<file path="src/rtl/pipe_vector_driver.sv">
// Self-checking stimulus source for the three-stage pipeline: drives operand pairs,
// delays the expected results and compares them against the returning pipeline result.
module pipe_vector_driver #(
    parameter int          DWIDTH  = 32,
    parameter int          LATENCY = 3,
    parameter logic [31:0] BASE1   = 32'h0000_0010,
    parameter logic [31:0] BASE2   = 32'h0000_0100
) (
    input  logic              clk,
    input  logic              rst,
    input  logic              start_i,
    input  logic [15:0]       count_i,
    input  logic [1:0]        sel_i,
    output logic [DWIDTH-1:0] op1_o,
    output logic [DWIDTH-1:0] op2_o,
    output logic [1:0]        sel_o,
    input  logic [DWIDTH-1:0] res_i,
    output logic              busy_o,
    output logic              done_o,
    output logic              pass_o,
    output logic [15:0]       err_cnt_o,
    output logic [15:0]       first_err_idx_o
);

    typedef enum logic [1:0] {IDLE, ISSUE, DRAIN, DONE} state_t;

    state_t      state_q, state_d;
    logic [15:0] cnt_q, cnt_d;
    logic [1:0]  sel_q, sel_d;
    logic [15:0] idx_q, idx_d;
    logic [3:0]  drain_q, drain_d;
    logic [15:0] err_q, err_d;
    logic [15:0] first_q, first_d;
    logic        pass_q, pass_d;

    // Delay line: expected value, its vector index, and a valid flag per stage
    logic [DWIDTH-1:0] exp_q  [LATENCY];
    logic [15:0]       kidx_q [LATENCY];
    logic [LATENCY-1:0] vld_q;

    logic [DWIDTH-1:0] op1_cur, op2_cur, exp_cur;

    always_comb begin
        op1_cur = BASE1[DWIDTH-1:0] + DWIDTH'(idx_q);
        op2_cur = BASE2[DWIDTH-1:0] - DWIDTH'(idx_q);
        case (sel_q)
            2'b00:   exp_cur = op1_cur + op2_cur;
            2'b01:   exp_cur = op1_cur - op2_cur;
            2'b10:   exp_cur = op1_cur & op2_cur;
            default: exp_cur = op1_cur | op2_cur;
        endcase
    end

    always_comb begin
        state_d = state_q;
        cnt_d   = cnt_q;
        sel_d   = sel_q;
        idx_d   = idx_q;
        drain_d = drain_q;
        err_d   = err_q;
        first_d = first_q;
        pass_d  = pass_q;

        if (vld_q[LATENCY-1] && (exp_q[LATENCY-1] != res_i)) begin
            if (err_q != 16'hFFFF) err_d = err_q + 16'd1;
            if (first_q == 16'hFFFF) first_d = kidx_q[LATENCY-1];
        end

        case (state_q)
            IDLE: begin
                if (start_i) begin
                    cnt_d   = count_i;
                    sel_d   = sel_i;
                    idx_d   = 16'd0;
                    err_d   = 16'd0;
                    first_d = 16'hFFFF;
                    if (count_i != 16'd0) begin
                        state_d = ISSUE;
                        pass_d  = 1'b0;
                    end else begin
                        state_d = DONE;
                        pass_d  = 1'b1;
                    end
                end
            end
            ISSUE: begin
                idx_d = idx_q + 16'd1;
                if (idx_q == cnt_q - 16'd1) begin
                    state_d = DRAIN;
                    drain_d = 4'd0;
                end
            end
            DRAIN: begin
                drain_d = drain_q + 4'd1;
                // The final compare lands in this cycle, so pass uses the updated count
                if (drain_q == 4'(LATENCY - 1)) begin
                    state_d = DONE;
                    pass_d  = (err_d == 16'd0);
                end
            end
            default: state_d = IDLE;
        endcase
    end

    always_ff @(posedge clk) begin
        if (!rst) begin
            state_q <= IDLE;
            cnt_q   <= 16'd0;
            sel_q   <= 2'b00;
            idx_q   <= 16'd0;
            drain_q <= 4'd0;
            err_q   <= 16'd0;
            first_q <= 16'hFFFF;
            pass_q  <= 1'b0;
            vld_q   <= '0;
            for (int i = 0; i < LATENCY; i++) begin
                exp_q[i]  <= '0;
                kidx_q[i] <= 16'd0;
            end
        end else begin
            state_q   <= state_d;
            cnt_q     <= cnt_d;
            sel_q     <= sel_d;
            idx_q     <= idx_d;
            drain_q   <= drain_d;
            err_q     <= err_d;
            first_q   <= first_d;
            pass_q    <= pass_d;
            vld_q[0]  <= (state_q == ISSUE);
            exp_q[0]  <= exp_cur;
            kidx_q[0] <= idx_q;
            for (int i = 1; i < LATENCY; i++) begin
                vld_q[i]  <= vld_q[i-1];
                exp_q[i]  <= exp_q[i-1];
                kidx_q[i] <= kidx_q[i-1];
            end
        end
    end

    assign op1_o           = (state_q == ISSUE) ? op1_cur : '0;
    assign op2_o           = (state_q == ISSUE) ? op2_cur : '0;
    assign sel_o           = sel_q;
    assign busy_o          = (state_q == ISSUE) || (state_q == DRAIN);
    assign done_o          = (state_q == DONE);
    assign pass_o          = pass_q;
    assign err_cnt_o       = err_q;
    assign first_err_idx_o = first_q;

endmodule
</file>
<file path="config.mk">
export PLATFORM = asap7
export DESIGN_NAME = pipe_vector_driver
export DESIGN_NICKNAME = d
export VERILOG_FILES = /design/src/rtl/pipe_vector_driver.sv
export SDC_FILE = /design/constraint.sdc
export NUM_CORES = 1
export LEC_CHECK = 0
export ABC_AREA = 1
export BUFFER_PORTS_ARGS = -buffer_cell BUFx4_ASAP7_75t_R
export CAP_MARGIN = 20
export CORE_MARGIN = 1.5
export CORE_UTILIZATION = 48
export CORNER = TC
export CTS_BUF_LIST = BUFx8_ASAP7_75t_R BUFx16f_ASAP7_75t_R
export DETAILED_ROUTE_END_ITERATION = 10
export PLACE_DENSITY_LB_ADDON = 0.25
export RECOVER_POWER = 25
export SLEW_MARGIN = 15
export SYNTH_ARGS = -nofsm -noshare
export SYNTH_HDL_FRONTEND = slang
export SYNTH_SLANG_ARGS = --single-unit
</file>
<file path="constraint.sdc">
# times in ps, capacitances in fF
create_clock -name clk -period 590 [get_ports clk]
set_clock_uncertainty 20 [all_clocks]
set_input_delay 59 -clock clk [delete_from_list [all_inputs] [get_ports clk]]
set_output_delay 59 -clock clk [all_outputs]
set_load 10 [all_outputs]
</file>
<file path="asap7_excerpts/config.mk">
# From asap7/config.mk (excerpt)
# A value set with ?= is a default, which the design's own settings replace.
export DONT_USE_CELLS          = *x1p*_ASAP7* *xp*_ASAP7*
export DONT_USE_CELLS          += SDF* ICG*
export IO_PLACER_H             ?= M4
export IO_PLACER_V             ?= M5
export MIN_ROUTING_LAYER       ?= M2
export MIN_CLK_ROUTING_LAYER   ?= M4
export MAX_ROUTING_LAYER       ?= M7
</file>
<file path="asap7_excerpts/tech.lef">
# From asap7/lef/asap7_tech_1x_201209.lef (excerpt)
LAYER M1
  TYPE ROUTING ;
  DIRECTION VERTICAL ;
  PITCH 0.036 ;
  WIDTH 0.018 ;
END M1
LAYER M2
  TYPE ROUTING ;
  DIRECTION HORIZONTAL ;
  WIDTH 0.018 ;
  PITCH 0.045 0.036 ;
END M2
LAYER M3
  TYPE ROUTING ;
  DIRECTION VERTICAL ;
  PITCH 0.036 ;
  WIDTH 0.018 ;
END M3
LAYER M4
  TYPE ROUTING ;
  DIRECTION HORIZONTAL ;
  PITCH 0.048 ;
  WIDTH 0.024 ;
END M4
LAYER M5
  TYPE ROUTING ;
  DIRECTION VERTICAL ;
  PITCH 0.048 ;
  WIDTH 0.024 ;
END M5
LAYER M6
  TYPE ROUTING ;
  DIRECTION HORIZONTAL ;
  PITCH 0.064 ;
  WIDTH 0.032 ;
END M6
LAYER M7
  TYPE ROUTING ;
  DIRECTION VERTICAL ;
  PITCH 0.064 ;
  WIDTH 0.032 ;
  TYPE ROUTING ;
  DIRECTION VERTICAL ;
END M7
# From asap7/lef/asap7sc7p5t_28_R_1x_220121a.lef (excerpt)
SITE asap7sc7p5t
  CLASS CORE ;
  SIZE 0.054 BY 0.270 ;
END asap7sc7p5t
</file>
<file path="asap7_excerpts/setRC.tcl">
# From asap7/setRC.tcl (excerpt)
# Resistance in kohm and capacitance in fF, per um of wire. Final timing uses extracted values instead.
set_layer_rc -layer M2 -resistance 4.62311E-02 -capacitance 1.84542E-01
set_layer_rc -layer M3 -resistance 3.63251E-02 -capacitance 1.53955E-01
set_layer_rc -layer M4 -resistance 2.03083E-02 -capacitance 1.89434E-01
set_layer_rc -layer M5 -resistance 1.93005E-02 -capacitance 1.71593E-01
set_layer_rc -layer M6 -resistance 1.18619E-02 -capacitance 1.76146E-01
set_layer_rc -layer M7 -resistance 1.25311E-02 -capacitance 1.47030E-01
set_wire_rc -signal -resistance 3.23151E-02 -capacitance 1.73323E-01
set_wire_rc -clock -resistance 5.13971E-02 -capacitance 1.44549E-01
</file>
<file path="asap7_excerpts/cells.lib">
/* Excerpt of the cell library that the flow read, with its values unchanged. Cells: for some kinds
   of gate, the type with the most total area after synthesis. Some cells of the worst setup path
   after layout are included. Some of that path's arcs have their delay table, with only the index
   points near the path's slews and loads. Of an arc's conditions, only those that set its delay on
   the path are kept. The other tables are samples, cut to their first index points. All files have
   the units and conditions of the first. Other cells, attributes and tables are omitted. */
/* asap7/lib/NLDM/asap7sc7p5t_INVBUF_RVT_TT_nldm_220122.lib.gz */
library (asap7sc7p5t_INVBUF_RVT_TT_nldm_211120) {
  delay_model : table_lookup;
  capacitive_load_unit (1,ff);
  leakage_power_unit : "1pW";
  time_unit : "1ps";
  voltage_unit : "1V";
  nom_temperature : 25;
  nom_voltage : 0.7;
  operating_conditions (PVT_0P7V_25C) {
    process : 1;
    temperature : 25;
    voltage : 0.7;
  }
  lu_table_template (delay_template_7x7_x1) {
    variable_1 : input_net_transition;
    variable_2 : total_output_net_capacitance;
  }
  cell (BUFx4_ASAP7_75t_R) {
    area : 0.10206;
    pin (Y) {
      direction : output;
      function : "A";
      timing () {
        related_pin : "A";
        timing_sense : positive_unate;
        timing_type : combinational;
        cell_rise (delay_template_7x7_x1) {
          index_1 ("10, 20, 40");
          index_2 ("2.88, 5.76, 11.52");
          values ( \
            "25.4088, 29.4016, 35.8348", \
            "28.9771, 32.7854, 39.2986", \
            "35.6106, 39.4194, 45.9622" \
          );
        }
      }
    }
    pin (A) {
      direction : input;
      capacitance : 0.538751;
    }
  }
  cell (INVx1_ASAP7_75t_R) {
    area : 0.04374;
    pin (Y) {
      direction : output;
      function : "!A";
      timing () {
        related_pin : "A";
        timing_sense : negative_unate;
        timing_type : combinational;
        cell_rise (delay_template_7x7_x1) {
          index_1 ("20, 40, 80");
          index_2 ("1.44, 2.88");
          values ( \
            "15.2686, 21.1646", \
            "20.6986, 28.2361", \
            "28.1233, 38.7407" \
          );
        }
      }
    }
    pin (A) {
      direction : input;
      capacitance : 0.619928;
    }
  }
}
/* asap7/lib/NLDM/asap7sc7p5t_SEQ_RVT_TT_nldm_220123.lib */
library (asap7sc7p5t_SEQ_RVT_TT_nldm_220123) {
  lu_table_template (delay_template_7x7) {
    variable_1 : input_net_transition;
    variable_2 : total_output_net_capacitance;
  }
  power_lut_template (passive_power_template_7x1) {
    variable_1 : input_transition_time;
  }
  cell (DFFHQNx1_ASAP7_75t_R) {
    area : 0.2916;
    leakage_power () {
      value : 229.737;
    }
    pin (QN) {
      direction : output;
      function : "IQN";
      timing () {
        related_pin : "CLK";
        timing_sense : non_unate;
        timing_type : rising_edge;
        cell_rise (delay_template_7x7) {
          index_1 ("5, 10, 20, 40");
          index_2 ("2.88, 5.76, 11.52");
          values ( \
            "59.6949, 73.0025, 96.6372", \
            "61.4278, 74.7336, 98.3684", \
            "64.6866, 77.9935, 101.628", \
            "70.0953, 83.3979, 107.046" \
          );
        }
      }
    }
    pin (CLK) {
      direction : input;
      capacitance : 0.474736;
      internal_power () {
        when : "(!D * !QN)";
        fall_power (passive_power_template_7x1) {
          index_1 ("5, 10, 20");
          values ( \
            "0.573837, 0.570405, 0.564506" \
          );
        }
      }
    }
    pin (D) {
      direction : input;
      capacitance : 0.558822;
    }
    ff (IQN,IQNN) {
      clocked_on : "CLK";
      next_state : "!D";
    }
  }
}
/* asap7/lib/NLDM/asap7sc7p5t_SIMPLE_RVT_TT_nldm_211120.lib.gz */
library (asap7sc7p5t_SIMPLE_RVT_TT_nldm_211120) {
  lu_table_template (delay_template_7x7_x1) {
    variable_1 : input_net_transition;
    variable_2 : total_output_net_capacitance;
  }
  power_lut_template (power_template_7x7_x1) {
    variable_1 : input_transition_time;
    variable_2 : total_output_net_capacitance;
  }
  cell (AND2x2_ASAP7_75t_R) {
    area : 0.08748;
    pin (Y) {
      direction : output;
      function : "(A * B)";
      timing () {
        related_pin : "B";
        timing_sense : positive_unate;
        timing_type : combinational;
        cell_rise (delay_template_7x7_x1) {
          index_1 ("10, 20, 40");
          index_2 ("1.44, 2.88, 5.76");
          values ( \
            "21.042, 24.6474, 30.9179", \
            "24.0901, 27.6689, 33.958", \
            "29.1856, 32.8519, 39.2134" \
          );
        }
      }
    }
    pin (A) {
      direction : input;
      capacitance : 0.483326;
    }
    pin (B) {
      direction : input;
      capacitance : 0.526322;
    }
  }
  cell (NOR2x1_ASAP7_75t_R) {
    area : 0.08748;
    leakage_power () {
      value : 82.0628;
    }
    pin (Y) {
      direction : output;
      function : "(!A * !B)";
      timing () {
        related_pin : "B";
        timing_sense : negative_unate;
        timing_type : combinational;
        cell_fall (delay_template_7x7_x1) {
          index_1 ("20, 40");
          index_2 ("0.72, 1.44, 2.88");
          values ( \
            "11.6821, 14.8341, 19.867", \
            "15.2783, 19.5744, 26.2043" \
          );
        }
      }
      internal_power () {
        related_pin : "B";
        rise_power (power_template_7x7_x1) {
          index_1 ("5, 10, 20");
          index_2 ("0.72, 1.44, 2.88");
          values ( \
            "0.228081, 0.232551, 0.235763", \
            "0.22085, 0.227728, 0.229636", \
            "0.215885, 0.21955, 0.223622" \
          );
        }
      }
    }
    pin (A) {
      direction : input;
      capacitance : 1.00136;
    }
    pin (B) {
      direction : input;
      capacitance : 1.01718;
    }
  }
  cell (XOR2x2_ASAP7_75t_R) {
    area : 0.16038;
    leakage_power () {
      value : 239.295;
    }
    pin (Y) {
      direction : output;
      function : "(A * !B) + (!A * B)";
      timing () {
        related_pin : "A";
        timing_sense : negative_unate;
        timing_type : combinational;
        when : "B";
        cell_rise (delay_template_7x7_x1) {
          index_1 ("20, 40, 80");
          index_2 ("2.88, 5.76, 11.52");
          values ( \
            "40.8184, 47.3287, 59.2474", \
            "46.0374, 52.5525, 64.4496", \
            "53.4988, 60.0022, 71.8853" \
          );
        }
      }
    }
    pin (A) {
      direction : input;
      capacitance : 0.920837;
    }
    pin (B) {
      direction : input;
      capacitance : 0.972031;
    }
  }
}
</file>
* Word-level counts from Yosys, hierarchy flattened
Memories as Yosys holds them, arrays and structs flattened. Cells that the tools add are included.
Operators by class: $add $sub $neg 8, muxes and demuxes 32, equal/unequal tests 13, bitwise operators 8, reductions and logical operators 14
Operators with widths (count):
- $mux 16 | 12
- $mux 32 | 4
- $pmux 32 s3 | 1
- $add 16x1->16 const B | 2
- $and 17x32->32 | 1
- $ne 32x32->1 | 1
- $or 17x32->32 | 1
- $pmux 16 s2 | 1
- $add 18x17->19 | 1
- $sub 18x17->19 | 1
- $add 5x16->17 const A | 1
- $mux 17 | 1
- $sub 9x16->17 const A | 1
- $eq 16x16->1 | 1
- $eq 16x16->1 const B | 1
- $logic_not 16->1 | 1
- $ne 16x16->1 const B | 1
- $reduce_bool 16->1 | 1
- $sub 16x1->16 const B | 1
- $mux 2 | 4
- $pmux 4 s2 | 1
- $eq 2x2->1 const B | 3
- $ne 2x2->1 const B | 3
- $or 1x1->1 | 6
- other kinds (13) | 24
Storage, ports and cells: logic and storage cells 86, memories kept 2, input port bits 53, memory bits (writable) 144, output and inout bits 101, register bits after elaboration 76
Memory list:
- exp_q | words 3, width 32, rd ports 3, clocked after Yosys merged registers in 0, wr ports 3, RTL line 37 | logic [DWIDTH-1:0] exp_q [LATENCY];
- kidx_q | words 3, width 16, rd ports 3, clocked after Yosys merged registers in 0, wr ports 3, RTL line 38 | logic [15:0] kidx_q [LATENCY];

* Logic depth before layout (Yosys ltp)
An unclocked memory read counts as a cell.
depth in word-level cells 7, mapped depth 18, gate-level depth less buffers 17

* Worst setup path after synthesis
Ideal clock, no wire load.
path type register -> register, from register idx_q[0], to memory exp_q[0][14], buffers on the path 1, data required time 552.1 ps, setup slack 151.5 ps, stages on the path, launching flop included 15, arrival time 400.5 ps, period minus slack after synthesis 438.5 ps, library setup time 17.9 ps, cells stage by stage DFFHQNx1 > BUFx6f > NAND2x2 > NOR2x2 > AOI21x1 > NOR2x1 > XOR2x2 > XOR2x2 > XOR2x2 > NAND2x1 > OAI21x1 > NAND2x1 > NAND2x1 > XOR2x1 > OA21x2
RTL lines:
- start: declaration | RTL line 30 | logic [15:0] idx_q, idx_d;
- start signal: assignment | RTL line 124 | idx_q <= idx_d;
- end: declaration | RTL line 37

* Worst setup path after layout
from register idx_q[4], to output op1_o[15]
Between the ends: longest elaborated chain between the ends 2
RTL lines:
- $add 5x16->17 | RTL line 44 | op1_cur = BASE1[DWIDTH-1:0] + DWIDTH'(idx_q);
- $mux 17 | RTL line 140 | assign op1_o = (state_q == ISSUE) ? op1_cur : '0;
- end: declaration | RTL line 14 | output logic [DWIDTH-1:0] op1_o,
No other way between the ends.

* Use of the excerpt's cells after synthesis
Instances and area:
- DFFHQNx1 | count 178, area of all instances 51.905 um2
- NOR2x1 | count 184, area of all instances 16.096 um2
- XOR2x2 | count 76, area of all instances 12.189 um2
- INVx1 | count 127, area of all instances 5.555 um2
- AND2x2 | count 45, area of all instances 3.937 um2
- other types (31) | count 529, area of all instances 54.485 um2
- total | count 1139, area of all instances 144.167 um2

* Cell delays on the worst setup path of the routed design
With extracted wires. A load is pins plus wire; the timer also models wire resistance, so a delay can differ from the table's value at that load.
Launch: path type register -> output, clock arrival at the launching flip-flop 78.8 ps
Arcs:
- DFFHQNx1 | pins CLK to QN, transitions rise to rise, wire delay to the input 0.0 ps, slew at the input 14.9 ps, fanout 11, load 9.75 fF, arc delay 92.2 ps, output arrival 171.0 ps
- NOR2x1 | pins A to Y, transitions rise to fall, wire delay to the input 1.1 ps, slew at the input 98.5 ps, fanout 5, load 5.41 fF, arc delay 53.1 ps, output arrival 225.1 ps
- NAND2x2 | pins B to Y, transitions fall to rise, wire delay to the input 0.5 ps, slew at the input 60.8 ps, fanout 4, load 3.47 fF, arc delay 28.7 ps, output arrival 254.3 ps
- NOR2x1 | pins B to Y, transitions rise to fall, wire delay to the input 0.2 ps, slew at the input 33.8 ps, fanout 2, load 1.73 fF, arc delay 19.3 ps, output arrival 273.9 ps
- INVx1 | pins A to Y, transitions fall to rise, wire delay to the input 0.1 ps, slew at the input 21.0 ps, fanout 3, load 2.83 fF, arc delay 21.2 ps, output arrival 295.2 ps
- NOR2x1 | pins A to Y, transitions rise to fall, wire delay to the input 0.1 ps, slew at the input 29.5 ps, fanout 2, load 3.23 fF, arc delay 25.6 ps, output arrival 320.9 ps
- NAND2x2 | pins B to Y, transitions fall to rise, wire delay to the input 0.2 ps, slew at the input 30.6 ps, fanout 4, load 4.58 fF, arc delay 23.7 ps, output arrival 344.8 ps
- NOR2x1 | pins B to Y, transitions rise to fall, wire delay to the input 0.7 ps, slew at the input 35.9 ps, fanout 3, load 2.30 fF, arc delay 22.3 ps, output arrival 367.8 ps
- XOR2x2 | pins A to Y, transitions fall to rise, wire delay to the input 0.2 ps, slew at the input 26.7 ps, fanout 5, load 5.13 fF, arc delay 46.9 ps, output arrival 414.9 ps
- AND2x2 | pins B to Y, transitions rise to rise, wire delay to the input 1.0 ps, slew at the input 30.3 ps, fanout 1, load 0.77 fF, arc delay 25.0 ps, output arrival 440.9 ps
- BUFx4 | pins A to Y, transitions rise to rise, wire delay to the input 0.1 ps, slew at the input 10.1 ps, fanout 1, load 10.26 fF, arc delay 33.9 ps, output arrival 474.9 ps
At the end point: arrival time 475.9 ps, data required time 511.0 ps, setup slack 35.1 ps

==> impl_metrics.csv <==
group,metric,value,unit
clock_tree,tritoncts,"done",
clock_tree,insertion_delay,80,ps
clock_tree,cts_buffer_depth,2,
yosys,postSynthCellCount,1139,
job,drv_cap,0,
setup_path,cp_data_required_time,511,ps
final_layout,area_growth,16.1,%
drt,wl_m4,210,um
pwr,vdd_drop_max,3.32,mV
sta,slew_headroom,0.00579,
sta,fin_hold_ws,8.06,ps
floorplanning,rows,63,
setup_path,end_kind,"primary output",
setup_path,worst_r2r_path_depth,14,
yosys,synthesis.area,144,um^2
drt,wl_m2,1110,um
grt,grt_pass1_vias,8910,
drt,routed_wl,2820,um
clock_tree,cts_sinks,178,
setup_path,rr_endpoint,"exp_q[0][16]$_SDFF_PN0_",
yosys,yosysMostFrequentCell,"NOR2x1",
floorplanning,io_pins,154,
drt,wl_m3,1390,um
sta,finalSetupTns,0,ps
yosys,async_flop_share,0,
grt,track_usage,0.0833,
final_layout,drive_above_1_share,0.330,
grt,grt_pass1_wl,4450,um
drt,via_per_inst,6.60,
drt,vias,9227,
hold_path,hold_path_class,"in -> reg",
yosys,yosysUniqueCellTypes,36,
yosys,avgSynthCellArea,0.127,um^2
yosys,ys_ff_latch,178,
drt,wl_per_cell,2.02,um
setup_path,r2r-start,"idx_q[4]$_SDFFE_PN0P_",
setup_path,crit_path_max_fanout,11,
clock_tree,ctsRootBufferMaster,"BUFx8",
place,gp_congestion,0.549,
pwr,leakage,0.161,uW
floorplanning,coreArea,294,um^2
setup_path,start_kind,"flop",
yosys,synth_flop_cell,"DFFHQNx1",
hold_path,hold_path_depth,3,
clock_tree,clkTransAtPathRegs,15,ps
floorplanning,dieHeight,20.3,um
drt,drt_iter0_markers,142,
sta,fmaxAchievable,1.80,GHz
setup_path,reg2reg_slack,86,ps
drt,ant_nets,0,
sta,setup_viol,0,
yosys,synthTopCellsByArea,"DFFHQNx1 36%, NOR2x1 11%, XOR2x2 8.5%",
yosys,synth_top_area_share,0.360,
pwr,p_per_area,7300,nW/um^2
hold_path,min_to,"sel_o[1]$_SDFFE_PN0P_",
status,status,"complete, no violations",
yosys,ys_seq_area_frac,0.360,
sta,slew_violations,0,
yosys,synth.top_cells.by_count,"184 x NOR2x1, 178 x DFFHQNx1, 127 x INVx1",
sta,tightest_slew,318,ps
floorplanning,die_area,413,um^2
sta,finalCritPeriodShare,0.941,
place,io_buffers,138,
place,hpwl,2260,um
drt,dr.pass1.iters,4,
floorplanning,initial_core_util,0.490,
sta,grt_setup_unrepaired,"no",
hold_path,hold_start,"sel_i[1]",
setup_path,crit_type,"reg -> out",
final_layout,nets,1312,
final_layout,fillers,1493,
sta,period_minus_slack,555,ps
floorplanning,die_w,20.3,um
clock_tree,numCtsBuffers,17,
grt,grt_max_degree,49,
clock_tree,htree_levels,4,
sta,hold_viol,0,
grt,grt-ovfl-total,0,
final_layout,diodes,0,
drt,route.detailed.drc,0,
yosys,yosys.area.top_type,"DFFHQNx1",
setup_path,crit_arrival,476,ps
yosys,synth_warnings,3,
-- state kept, by name (all words and copies together), names as in the netlist --
name             flops
first_err_idx_o     16
exp_q               54
cnt_q               16
err_cnt_o           16
state_q              2
pass_o               1
kidx_q              48
drain_q              4
sel_o                2
vld_q                3
idx_q               16
-- routing by layer --
metal,vias to the layer above,global-route usage,share of wire
M2,4922,0.184,0.39
M5,0,0.0215,0.039
M6,0,0,0
M1,3800,-,-
M4,102,0.0212,0.075
M7,-,0,0
M3,403,0.177,0.49
-- placed cells by master, fill, tap and decap left out, types with 4 or more instances in the layout --
cell / n
OR3x1: 9
OA22x2: 8
NOR3x1: 17
NAND3x1: 22
AO21x1: 48
OA211x2: 15
NOR2x1: 184
NAND2x2: 8
INVx1: 127
XOR2x2: 76
TIELOx1: 15
OA21x2: 51
XOR2x1: 4
BUFx2: 21
OAI21x1: 38
AND3x1: 29
AOI21x1: 45
BUFx3: 7
DFFHQNx1: 178
BUFx4: 137
AND2x2: 45
BUFx16f: 17
AND4x1: 9
NAND2x1: 108
AO32x1: 7
INVx2: 9
XNOR2x2: 7
-- through the flow --
stage	instance area (um^2)	setup WS [ps]	cells	power, uW	util
2_1_floorplan	145	152	1153	776	-
3_3_place_gp	157	98.5	1347	828	0.535
3_5_place_dp	157	96.2	1347	830	0.535
4_1_cts	168	36.8	1397	1230	0.570
5_1_grt	167	16.3	1397	1250	0.569
6_report	167	35.1	1397	1220	0.569
-- final cells by class --
| class | count | area [um^2] | share of cell area |
|---|---|---|---|
| clock inverter | 14 | 3.38 | 0.0202 |
| inverter | 135 | 6.02 | 0.0360 |
| sequential | 178 | 51.9 | 0.310 |
| multi-input combinational | 746 | 80.0 | 0.478 |
| tap | 126 | 3.67 | 0.0219 |
| timing repair buffer | 165 | 16.1 | 0.0963 |
| tie | 15 | 0.656 | 0.00392 |
| clock buffer | 18 | 5.63 | 0.0336 |
-- cell families (layout without fill, tap and decap cells) --
family | Yosys count | in the layout | synth area share
xor+xnor | 87 | 87 | 0.0972
fa+ha+maj | 1 | 1 | 0.00142
flops | 178 | 178 | 0.360
simple gates | 443 | 443 | 0.294
buf+inv | 214 | 332 | 0.0847
compound gates | 215 | 215 | 0.162
other cells | 1 | 15 | 0.000303
-- how the worst max path moves through the flow --
stage / startpoint / endpoint / slack, ps / cells past startpoint
2_1_floorplan: idx_q[0]$_SDFFE_PN0P_ / exp_q[0][14]$_SDFF_PN0_ / 152 / 14
3_3_place_gp: idx_q[4]$_SDFFE_PN0P_ / exp_q[0][14]$_SDFF_PN0_ / 98 / 13
3_5_place_dp: idx_q[4]$_SDFFE_PN0P_ / exp_q[0][14]$_SDFF_PN0_ / 96 / 13
4_1_cts: idx_q[4]$_SDFFE_PN0P_ / op1_o[15] / 37 / 10
5_1_grt: idx_q[4]$_SDFFE_PN0P_ / op1_o[15] / 16 / 10
6_report: idx_q[4]$_SDFFE_PN0P_ / op1_o[15] / 35 / 10
-- critical path, cell delays in order (launching register included) --
cell and delay, ps:
DFFHQNx1 92, NOR2x1 53, NAND2x2 29, NOR2x1 19
INVx1 21, NOR2x1 26, NAND2x2 24, NOR2x1 22
XOR2x2 47, AND2x2 25, BUFx4 34
-- power by group --
part | switching (uW) | total, uW | internal [uW]
Sequential | 25.8 | 429 | 404
Clock | 177 | 401 | 223
Combinational | 236 | 391 | 155
-- what timing repair did --
| item | CTS | global route |
|---|---|---|
| hold buffers | 18 | 0 |
| hold endpoints to repair | 18 | 0 |
| gates resized for setup | 0 | 0 |
| setup buffers | 0 | 0 |
(Power assumes the default switching activity.)
